[src/rtl/debounce_scheduler.sv]
// Purpose: time-shared debouncer; one evaluation slot walks round-robin over NUM_CH synchronised buttons.
// Latency: a button change reaches debounced after HIST_WIDTH rounds of NUM_CH*(PRESCALE+3) clocks plus sync delay.
// Backpressure: none; enable low parks the scheduler in IDLE after the slot in flight completes.
module debounce_scheduler #(
   parameter int NUM_CH     = 3,
   parameter int HIST_WIDTH = 8,
   parameter int PRESCALE   = 16
) (
   input  logic                      clk,
   input  logic                      reset,
   input  logic                      enable,
   input  logic [NUM_CH-1:0]         buttons,
   output logic [NUM_CH-1:0]         debounced,
   output logic [NUM_CH-1:0]         rise,
   output logic [NUM_CH-1:0]         fall,
   output logic [$clog2(NUM_CH)-1:0] slot_idx,
   output logic                      busy
);

   localparam int SLOT_W = $clog2(NUM_CH);
   localparam int PS_W   = (PRESCALE > 1) ? $clog2(PRESCALE) : 1;

   localparam logic [PS_W-1:0]       PS_LAST   = PS_W'(PRESCALE - 1);
   localparam logic [SLOT_W-1:0]     SLOT_LAST = SLOT_W'(NUM_CH - 1);
   localparam logic [HIST_WIDTH-1:0] HIST_ONES = {HIST_WIDTH{1'b1}};
   localparam logic [HIST_WIDTH-1:0] HIST_ZERO = '0;

   // One slot = PRESCALE clocks of WAIT, then SAMPLE, EVAL and ADVANCE.
   typedef enum logic [2:0] {
      ST_IDLE,
      ST_WAIT,
      ST_SAMPLE,
      ST_EVAL,
      ST_ADVANCE
   } state_t;

   state_t                  state_q,  state_d;
   logic [PS_W-1:0]         ps_q,     ps_d;
   logic [SLOT_W-1:0]       slot_q,   slot_d;
   logic [NUM_CH-1:0]       sync1_q;
   logic [NUM_CH-1:0]       sync2_q;
   logic [HIST_WIDTH-1:0]   hist_q [NUM_CH];
   logic [HIST_WIDTH-1:0]   hist_d [NUM_CH];
   logic [NUM_CH-1:0]       deb_q,    deb_d;
   logic [NUM_CH-1:0]       rise_q,   rise_d;
   logic [NUM_CH-1:0]       fall_q,   fall_d;

   // History and synchronised level of the channel that owns the slot.
   logic [HIST_WIDTH-1:0]   sel_hist;
   logic                    sel_sync;
   logic                    sel_deb;

   assign sel_hist = hist_q[slot_q];
   assign sel_sync = sync2_q[slot_q];
   assign sel_deb  = deb_q[slot_q];

   // Two-flop synchroniser; only the second stage feeds the histories.
   always_ff @(posedge clk) begin
      if (reset) begin
         sync1_q <= '0;
         sync2_q <= '0;
      end else begin
         sync1_q <= buttons;
         sync2_q <= sync1_q;
      end
   end

   // Scheduler state, prescaler and slot owner registers.
   always_ff @(posedge clk) begin
      if (reset) begin
         state_q <= ST_IDLE;
         ps_q    <= '0;
         slot_q  <= '0;
      end else begin
         state_q <= state_d;
         ps_q    <= ps_d;
         slot_q  <= slot_d;
      end
   end

   // Next-state logic: pace slots with the prescaler and rotate the owner.
   always_comb begin
      state_d = state_q;
      ps_d    = ps_q;
      slot_d  = slot_q;
      unique case (state_q)
         ST_IDLE: begin
            ps_d = '0;
            if (enable) begin
               state_d = ST_WAIT;
            end
         end
         ST_WAIT: begin
            if (ps_q == PS_LAST) begin
               ps_d    = '0;
               state_d = ST_SAMPLE;
            end else begin
               ps_d = ps_q + PS_W'(1);
            end
         end
         ST_SAMPLE: begin
            state_d = ST_EVAL;
         end
         ST_EVAL: begin
            state_d = ST_ADVANCE;
         end
         ST_ADVANCE: begin
            slot_d  = (slot_q == SLOT_LAST) ? '0 : slot_q + SLOT_W'(1);
            // enable is looked at only here, so a slot always runs to completion.
            state_d = enable ? ST_WAIT : ST_IDLE;
         end
         default: begin
            state_d = ST_IDLE;
            ps_d    = '0;
         end
      endcase
   end

   // Datapath next-state: shift one history in SAMPLE, judge it in EVAL.
   always_comb begin
      hist_d = hist_q;
      deb_d  = deb_q;
      rise_d = '0;
      fall_d = '0;
      if (state_q == ST_SAMPLE) begin
         hist_d[slot_q] = {sel_hist[HIST_WIDTH-2:0], sel_sync};
      end
      if (state_q == ST_EVAL) begin
         // Only a unanimous history flips the level; anything mixed holds it.
         if ((sel_hist == HIST_ONES) && !sel_deb) begin
            deb_d[slot_q]  = 1'b1;
            rise_d[slot_q] = 1'b1;
         end else if ((sel_hist == HIST_ZERO) && sel_deb) begin
            deb_d[slot_q]  = 1'b0;
            fall_d[slot_q] = 1'b1;
         end
      end
   end

   // Histories, debounced levels and edge pulses.
   always_ff @(posedge clk) begin
      if (reset) begin
         for (int i = 0; i < NUM_CH; i++) begin
            hist_q[i] <= '0;
         end
         deb_q  <= '0;
         rise_q <= '0;
         fall_q <= '0;
      end else begin
         for (int i = 0; i < NUM_CH; i++) begin
            hist_q[i] <= hist_d[i];
         end
         deb_q  <= deb_d;
         rise_q <= rise_d;
         fall_q <= fall_d;
      end
   end

   assign debounced = deb_q;
   assign rise      = rise_q;
   assign fall      = fall_q;
   assign slot_idx  = slot_q;
   assign busy      = (state_q != ST_IDLE);

endmodule
[config.mk]
export PLATFORM = ihp-sg13g2
export DESIGN_NAME = debounce_scheduler
export DESIGN_NICKNAME = d
export VERILOG_FILES = /design/src/rtl/debounce_scheduler.sv
export SDC_FILE = /design/constraint.sdc
export NUM_CORES = 1
export LEC_CHECK = 0
export BUFFER_PORTS_ARGS = -buffer_cell sg13g2_buf_2
export CORE_UTILIZATION = 53
export DETAILED_ROUTE_END_ITERATION = 10
export PLACE_DENSITY_LB_ADDON = 0.12
export SLEW_MARGIN = 40
export SYNTH_ARGS = -nofsm -noshare
export SYNTH_HDL_FRONTEND = slang
export SYNTH_SLANG_ARGS = --single-unit
[constraint.sdc]
create_clock -name clk -period 1.5 [get_ports clk]
set_clock_uncertainty 0.15 [all_clocks]
set_input_delay 0.225 -clock clk [delete_from_list [all_inputs] [get_ports clk]]
set_output_delay 0.225 -clock clk [all_outputs]
set_load 0.05 [all_outputs]
==> Implementation_results.wiki, run 1 <==
{| class="wikitable"
! Metric !! Value
|-
| Layout Area Growth over Synthesis || 21.85%
|-
| Wire length per cell after detailed routing || approximately 19 um
|-
| Seq. cell area || ~2400 um^2
|-
| Worst path required time || ~1500 ps
|-
| Mean post-synth cell area || ~17 um^2
|-
| Core footprint || approximately 7800 um^2
|-
| Power density over cell area || about 450 nW/um^2
|-
| Number of nets in the finished design || around 360
|-
| Total Die Area || about 16000 um^2
|-
| Share of Yosys cell area claimed by the top area cell type || 0.5511
|-
| Setup CP Type || flop to flop
|-
| HP Class || input pin to flop
|-
| PortBufs || 17
|-
| R2R Setup Slk || -3 ps
|-
| GRT Overall Usage || 0.06403
|-
| Drt first-iter violations || about 110
|-
| DP Area || between 4000 and 5000 um^2
|-
| Origin of the worst min-delay path || enable
|-
| Worst slew margin relative to its limit || 0.9177
|-
| Area occupied by multi-input gates || ~1700 um^2
|-
| Final setup slack of the worst path || -3.169 ps
|-
| DRC violation count after routing || 0
|-
| Final design area excluding fillers || between 5000 and 6000 um^2
|-
| Synth warnings || 1
|-
| Filler instances || slightly below 400
|-
| Violated checks || setup timing
|-
| Initial cell density of the core || 0.5498
|-
| Average via count per standard cell || around 5.3
|-
| CTS tree || built
|-
| Worst skew pair latency || about 230 ps
|-
| Destination of the worst hold path || state_q[0]
|-
| Clock sinks || between 40 and 50
|-
| Largest area contributor in the netlist || dfrbpq_1
|-
| Number of standard-cell rows in the floorplan || 23
|-
| Most common cell in the netlist || dfrbpq_1
|-
| CP Max Fanout || 7
|-
| #FFs+latches synth || 48
|-
| Period Utilization, post-route || 1.002
|-
| Total count of hold-check failures in the final report || 0
|-
| Arrival time at the worst endpoint || 1470 ps
|-
| Maximum number of pins on one net before global-route repair || 9
|-
| Sequential area share after synthesis || 0.5511
|-
| Cell area after synthesis || between 4000 and 5000 um^2
|-
| Pins over their fanout limit || 0
|-
| Count of maximum capacitance violations || 0
|-
| Final slew viol count || 0
|-
| Distinct cells, synth || 28
|-
| Most common library cells after synthesis || dfrbpq_1 (48), nor2_1 (35), o21ai_1 (29)
|-
| Max Freq || around 0.67 GHz
|-
| Placer congestion estimate || 0.4622
|-
| Final instance count without filler cells || ~360
|-
| Die extent in y || ~120 um
|-
| Critical register-to-register path startpoint || slot_idx[1]
|-
| Total CTS buffers || 9
|-
| Leak pwr || ~0.18 uW
|-
| Status || finished, violations left
|-
| Routed via count || roughly 1.9k
|-
| Total instance count after detailed placement || ~330
|-
| Cell types occupying the most area after synthesis || dfrbpq_1 (55%), o21ai_1 (6.2%), nor2_1 (6.0%)
|-
| Number of antenna violations at the first check in global routing || 0
|-
| Root buffer cell || buf_4
|-
| End of the worst register-to-register path || fall[2]
|-
| Largest vdd supply drop || approximately 5.5 mV
|-
| Remaining number of nets flagged by the antenna check after routing || 0
|-
| Global-route wire length before repair || between 10000 and 15000 um
|-
| Most instantiated flip-flop cell in the synthesis netlist || dfrbpq_1
|-
| Reg2reg path depth || 6
|-
| Width of the die || between 100 and 150 um
|-
| Final total power || around 2300 uW
|-
| Post-Syn Instances || about 250
|-
| Detailed-placement wirelength estimate || approximately 5000 um
|-
| Antenna diodes || 0
|-
| Number of detailed-routing iterations run before antenna repair || 4
|-
| Unrepaired setup endpoints after global routing || yes
|-
| Setup violators final || 1
|-
| Number of ports placed on the die boundary || 18
|-
| Worst slew pin tran || around 210 ps
|-
| Worst hold path stage count || 3
|-
| Share of cells above drive strength 1 || 0.1204
|-
| Shortest clock period the worst path allows after layout || roughly 1500 ps
|-
| Clock Pin Slew Worst Setup and Hold Paths || roughly 50 ps
|-
| Kind of capture point of the worst setup path || flop
|-
| Via count of the first global-routing pass || 1926
|-
| Overflow after GRT || 0
|-
| CTS H-tree lvls || 3
|-
| Tap cells || 0
|-
| Type of element launching the critical path || flop
|-
| Wirelength, routed || 6724 um
|-
| Maximum buffer depth of the clock tree || 2
|}
==> state kept, by name, indices dropped and copies added (netlist names) <==
signal and cells:
rise 3, state_q 3, slot_idx 2, fall 3, hist_q 24, ps_q 4, sync1_q 3, debounced 3
sync2_q 3
==> power breakdown <==
part	internal [uW]	total (uW)	switching, uW
Combinational	23.7	62.5	38.8
Clock	265	544	279
Sequential	1740	1740	5.19
Total	2030	2350	323
==> placed cells by master (no fill, tap or decap) <==
cell type and count:
or2_1 1, nand2b_1 10, nand3b_1 2, nor2b_1 11
nand2_1 27, dlygate4sd3_1 3, nand3_1 4, nor3_1 2
and2_1 7, buf_1 40, nor4_2 4, o21ai_1 29
and3_1 1, a221oi_1 3, buf_8 3, dfrbpq_2 2
buf_4 9, nor2_1 34, mux2_1 10, nor2_2 1
nor3_2 2, a22oi_1 9, inv_1 8, a21o_1 3
nand4_1 3, buf_2 21, nor4_1 1, or3_1 1
dfrbpq_1 46, a21oi_1 11, nor2b_2 1, tiehi 48
==> repair_timing <==
action	4_1_cts	5_1_grt
setup buffers	3	7
gates resized for setup	0	3
endpoints found under the setup margin	1	9
endpoints found under the hold margin	3	0
cloned	0	0
pin swaps	1	13
hold buffers	3	0
==> cell type report <==
type                       instances  area share
clock buffer                      15     0.03350
timing repair buffer              61      0.1071
tie                               48     0.06699
sequential                        48      0.4529
inverter                           8    0.008374
multi-input combinational        177      0.3311
==> worst max path at each step <==
stage | startpoint | cells after the start | end
floorplan | slot_idx[1] | 6 | fall[2]
global placement | slot_idx[0] | 6 | debounced[2]
detailed placement | slot_idx[0] | 6 | debounced[1]
CTS | slot_idx[1] | 6 | fall[2]
global route | slot_idx[1] | 6 | fall[2]
finish | slot_idx[1] | 6 | fall[2]
==> metal layers <==
metal / global-route usage / wire, um / up-vias / share of wire
Metal5: 0 / 0 / - / 0
Metal4: 0 / 65 / 0 / 0.0097
Metal3: 0.1019 / 2943 / 20 / 0.44
Metal2: 0.1617 / 3715 / 828 / 0.55
Metal1: - / - / 1046 / -
==> through the flow <==
step                setup TNS (ps)  hold WS (ps)  utilization  setup WS, ps
floorplan                        0         96.36            -         24.07
global placement                 0         97.49       0.6295         10.00
detailed placement               0         100.4       0.6295         3.890
CTS                              0         14.04       0.6611         14.37
global route                -401.8         5.911       0.6699        -96.22
finish                      -3.169         22.00       0.6699        -3.169
==> critical path, cell delays in order (launching register included) <==
cell and delay (ps):
dfrbpq_2 230, buf_8 100, mux2_1 160, a22oi_1 180
nand4_1 220, nor4_2 220, nor2b_1 140
==> logic make-up (layout without fill, tap and decap cells) <==
group           Yosys count  in the layout  share of synthesized area
simple gates            112            112                     0.2305
flops                    48             48                     0.5511
buf+inv                  20             84                    0.04720
other cells               1             48                   0.001701
compound gates           55             55                     0.1271
mux                      10             10                    0.04252
Note: power is estimated with default switching activity, not from simulation.
==> run 2, diff against run 1 <==
Clock period 1.5 ns to 1.3 ns, I/O delays scaled along.
==> Implementation_results.wiki, run 2 (synthesis results as in run 1) <==
{| class="wikitable"
! Metric !! Value
|-
| Placer congestion estimate || 0.4657 (+0.76%)
|-
| Average via count per standard cell || 5.262 (-0.81%)
|-
| Setup tns final || -1099 ps (-1096 ps)
|-
| Type of element launching the critical path || flop
|-
| Drt first-iter violations || 85 (-24%)
|-
| CTS tree || built
|-
| Number of nets in the finished design || 386 (+7.5%)
|-
| Width of the die || 124.7 um (unchanged)
|-
| Violated checks || setup timing
|-
| Number of flip-flops under the largest register name || 24 (unchanged)
|-
| HP Class || input pin to flop
|-
| Maximum buffer depth of the clock tree || 2 (unchanged)
|-
| Maximum number of pins on one net before global-route repair || 9 (unchanged)
|-
| Critical Path Max Stage Delay || 220 ps (about the same)
|-
| Period Utilization, post-route || 1.113 (+0.1104)
|-
| Worst skew pair latency || 240 ps (about the same)
|-
| Final total power || 2725 uW (+16%)
|-
| Shortest clock period the worst path allows after layout || 1446 ps (-56.85 ps)
|-
| Initial cell density of the core || 0.5498 (unchanged)
|-
| Antenna diodes || 0 (unchanged)
|-
| Critical-path cell with the highest stage delay || dfrbpq_2
|-
| Filler instances || 404 (+1.8%)
|-
| Worst path required time || 1270 ps (-190 ps)
|-
| CP Max Fanout || 6 (-1)
|-
| Clock Pin Slew Worst Setup and Hold Paths || 50 ps (about the same)
|-
| Die extent in y || 124.7 um (unchanged)
|-
| Clock sinks || 48 (unchanged)
|-
| Routed via count || 2026 (+7.0%)
|-
| Bufs and invs on worst path || 3 (+2)
|-
| Largest delay contributor family on the critical path || simple AND/OR/NAND/NOR gates
|-
| Number of ports placed on the die boundary || 18 (unchanged)
|-
| Remaining number of nets flagged by the antenna check after routing || 0 (unchanged)
|-
| Total CTS buffers || 9 (unchanged)
|-
| Top register by number of flip-flops || hist_q
|-
| Wire length per cell after detailed routing || 18.39 um (-2.3%)
|-
| Largest registers || hist_q (24), ps_q (4)
|-
| Wirelength, routed || 7082 um (+5.3%)
|-
| Number of detailed-routing iterations run before antenna repair || 4 (unchanged)
|-
| Layout Area Growth over Synthesis || 27.34%
|-
| DRC violation count after routing || 0 (unchanged)
|-
| Via count of the first global-routing pass || 1969 (+2.2%)
|-
| Total count of hold-check failures in the final report || 0 (unchanged)
|-
| Pre-CTS setup slack || -207.8 ps (-211.7 ps)
|-
| Pins over their fanout limit || 0 (unchanged)
|-
| Core footprint || 7762 um^2 (unchanged)
|-
| Overflow after GRT || 0 (unchanged)
|-
| GRT Overall Usage || 0.06607 (+0.002040)
|-
| Status || finished, violations left
|-
| Leading cell type in the layout, fill and taps excluded || buf_1
|-
| Arrival time at the worst endpoint || 1410 ps (-60 ps)
|-
| Total instance count after detailed placement || 354 (+7.6%)
|-
| Number of antenna violations at the first check in global routing || 0 (unchanged)
|-
| Worst slew margin relative to its limit || 0.9167 (-0.0009920)
|-
| Cell-by-cell listing of the critical path || buf_8, mux2_1, a22oi_1, buf_1, nor4_2, nand4_1, buf_2, nor2_1
|-
| Kind of capture point of the worst setup path || flop
|-
| Final instance count without filler cells || 385 (+7.8%)
|-
| Tap cells || 0 (unchanged)
|-
| Count of maximum capacitance violations || 0 (unchanged)
|-
| Highest-count cells in the layout ignoring fill and taps || buf_1 (59), tiehi (48), dfrbpq_1 (46), nor2_1 (32), buf_2 (30)
|-
| Setup CP Type || flop to flop
|-
| Unrepaired setup endpoints after global routing || yes
|-
| Largest vdd supply drop || 3.742 mV (-32%)
|-
| Worst Hold Margin || 33.68 ps (+11.69 ps)
|-
| Max Freq || 0.6914 GHz (+3.9%)
|-
| CTS H-tree lvls || 3 (unchanged)
|-
| Total Die Area || 15560 um^2 (unchanged)
|-
| Share of cells above drive strength 1 || 0.1455 (+0.02501)
|-
| Root buffer cell || buf_4
|-
| Power density over cell area || 501.4 nW/um^2 (+11%)
|-
| Number of standard-cell rows in the floorplan || 23 (unchanged)
|-
| Detailed-placement wirelength estimate || 5348 um (+7.6%)
|-
| Setup violators final || 10 (+9)
|-
| PortBufs || 17 (unchanged)
|-
| Worst slew pin tran || 208.9 ps (+2.489 ps)
|-
| Global-route wire length before repair || 11360 um (+1.7%)
|-
| Leak pwr || 0.1647 uW (-8.4%)
|-
| Final slew viol count || 0 (unchanged)
|-
| Final setup slack of the worst path || -146.3 ps (-143.2 ps)
|}
## run 2: changes by cell type in the layout (fill, tap and decap cells not counted)
cell,before,now
nor2_2,1,3
mux2_2,0,1
nor2_1,34,32
and2_1,7,6
dlygate4sd3_1,3,4
mux2_1,10,9
buf_8,3,2
buf_2,21,30
and2_2,0,1
buf_1,40,59
nor4_2,4,5
nor4_1,1,0
## run 2: what timing repair did
| action | CTS | global route |
|---|---|---|
| setup buffers | 4 | 8 |
| endpoints found under the hold margin | 4 | 0 |
| hold buffers | 4 | 0 |
| setup endpoints to repair | 13 | 27 |
| gates resized for setup | 6 | 7 |
| pin swaps | 9 | 12 |
## run 2: final timing paths
path | from | endpoint | slack, ps | cells after the start
worst min register to register | sync1_q[2] | sync2_q[2] | 110 | 1
worst max-delay path | slot_idx[1] | rise[2] | -150 | 8
worst min-delay path | reset | debounced[2] | 30 | 3
worst max register to register | slot_idx[1] | rise[2] | -150 | 8
## run 2: report_power, final
group / internal, uW / total, uW / switching, uW
registers: 2000 / 2010 / 3.88
clock network: 315 / 638 / 323
logic: 30.4 / 78.6 / 48.2
## run 2: worst register-to-register path, stage by stage, from the launching register on
cell	delay, ps
dfrbpq_2	220
buf_8	100
mux2_1	130
a22oi_1	90
buf_1	100
nor4_2	150
nand4_1	210
buf_2	130
nor2_1	50
## run 2: routing by layer
| layer | share of wire | global-route usage | wire, um | up-vias |
|---|---|---|---|---|
| Metal1 | - | - | - | 1105 |
| Metal2 | 0.56 | 0.1791 | 3943 | 872 |
| Metal3 | 0.41 | 0.09552 | 2874 | 47 |
| Metal4 | 0.035 | 0.0006135 | 245 | 2 |
| Metal5 | 0.0027 | 0 | 19 | - |
## run 2: per-stage QoR
stage                       util  area, um^2
after floorplan                -        4618
after global placement    0.6515        5057
after detailed placement  0.6515        5057
after CTS                 0.6903        5358
after global routing      0.7001        5434
final                     0.7001        5434
## run 2: layout make-up
class	instances	area [um^2]	share of cell area
tie	48	348.4	0.06411
clock buffer	16	181.4	0.03339
timing repair buffer	88	762.0	0.1402
multi-input combinational	177	1744	0.3209
sequential	48	2355	0.4334
inverter	8	43.55	0.008013
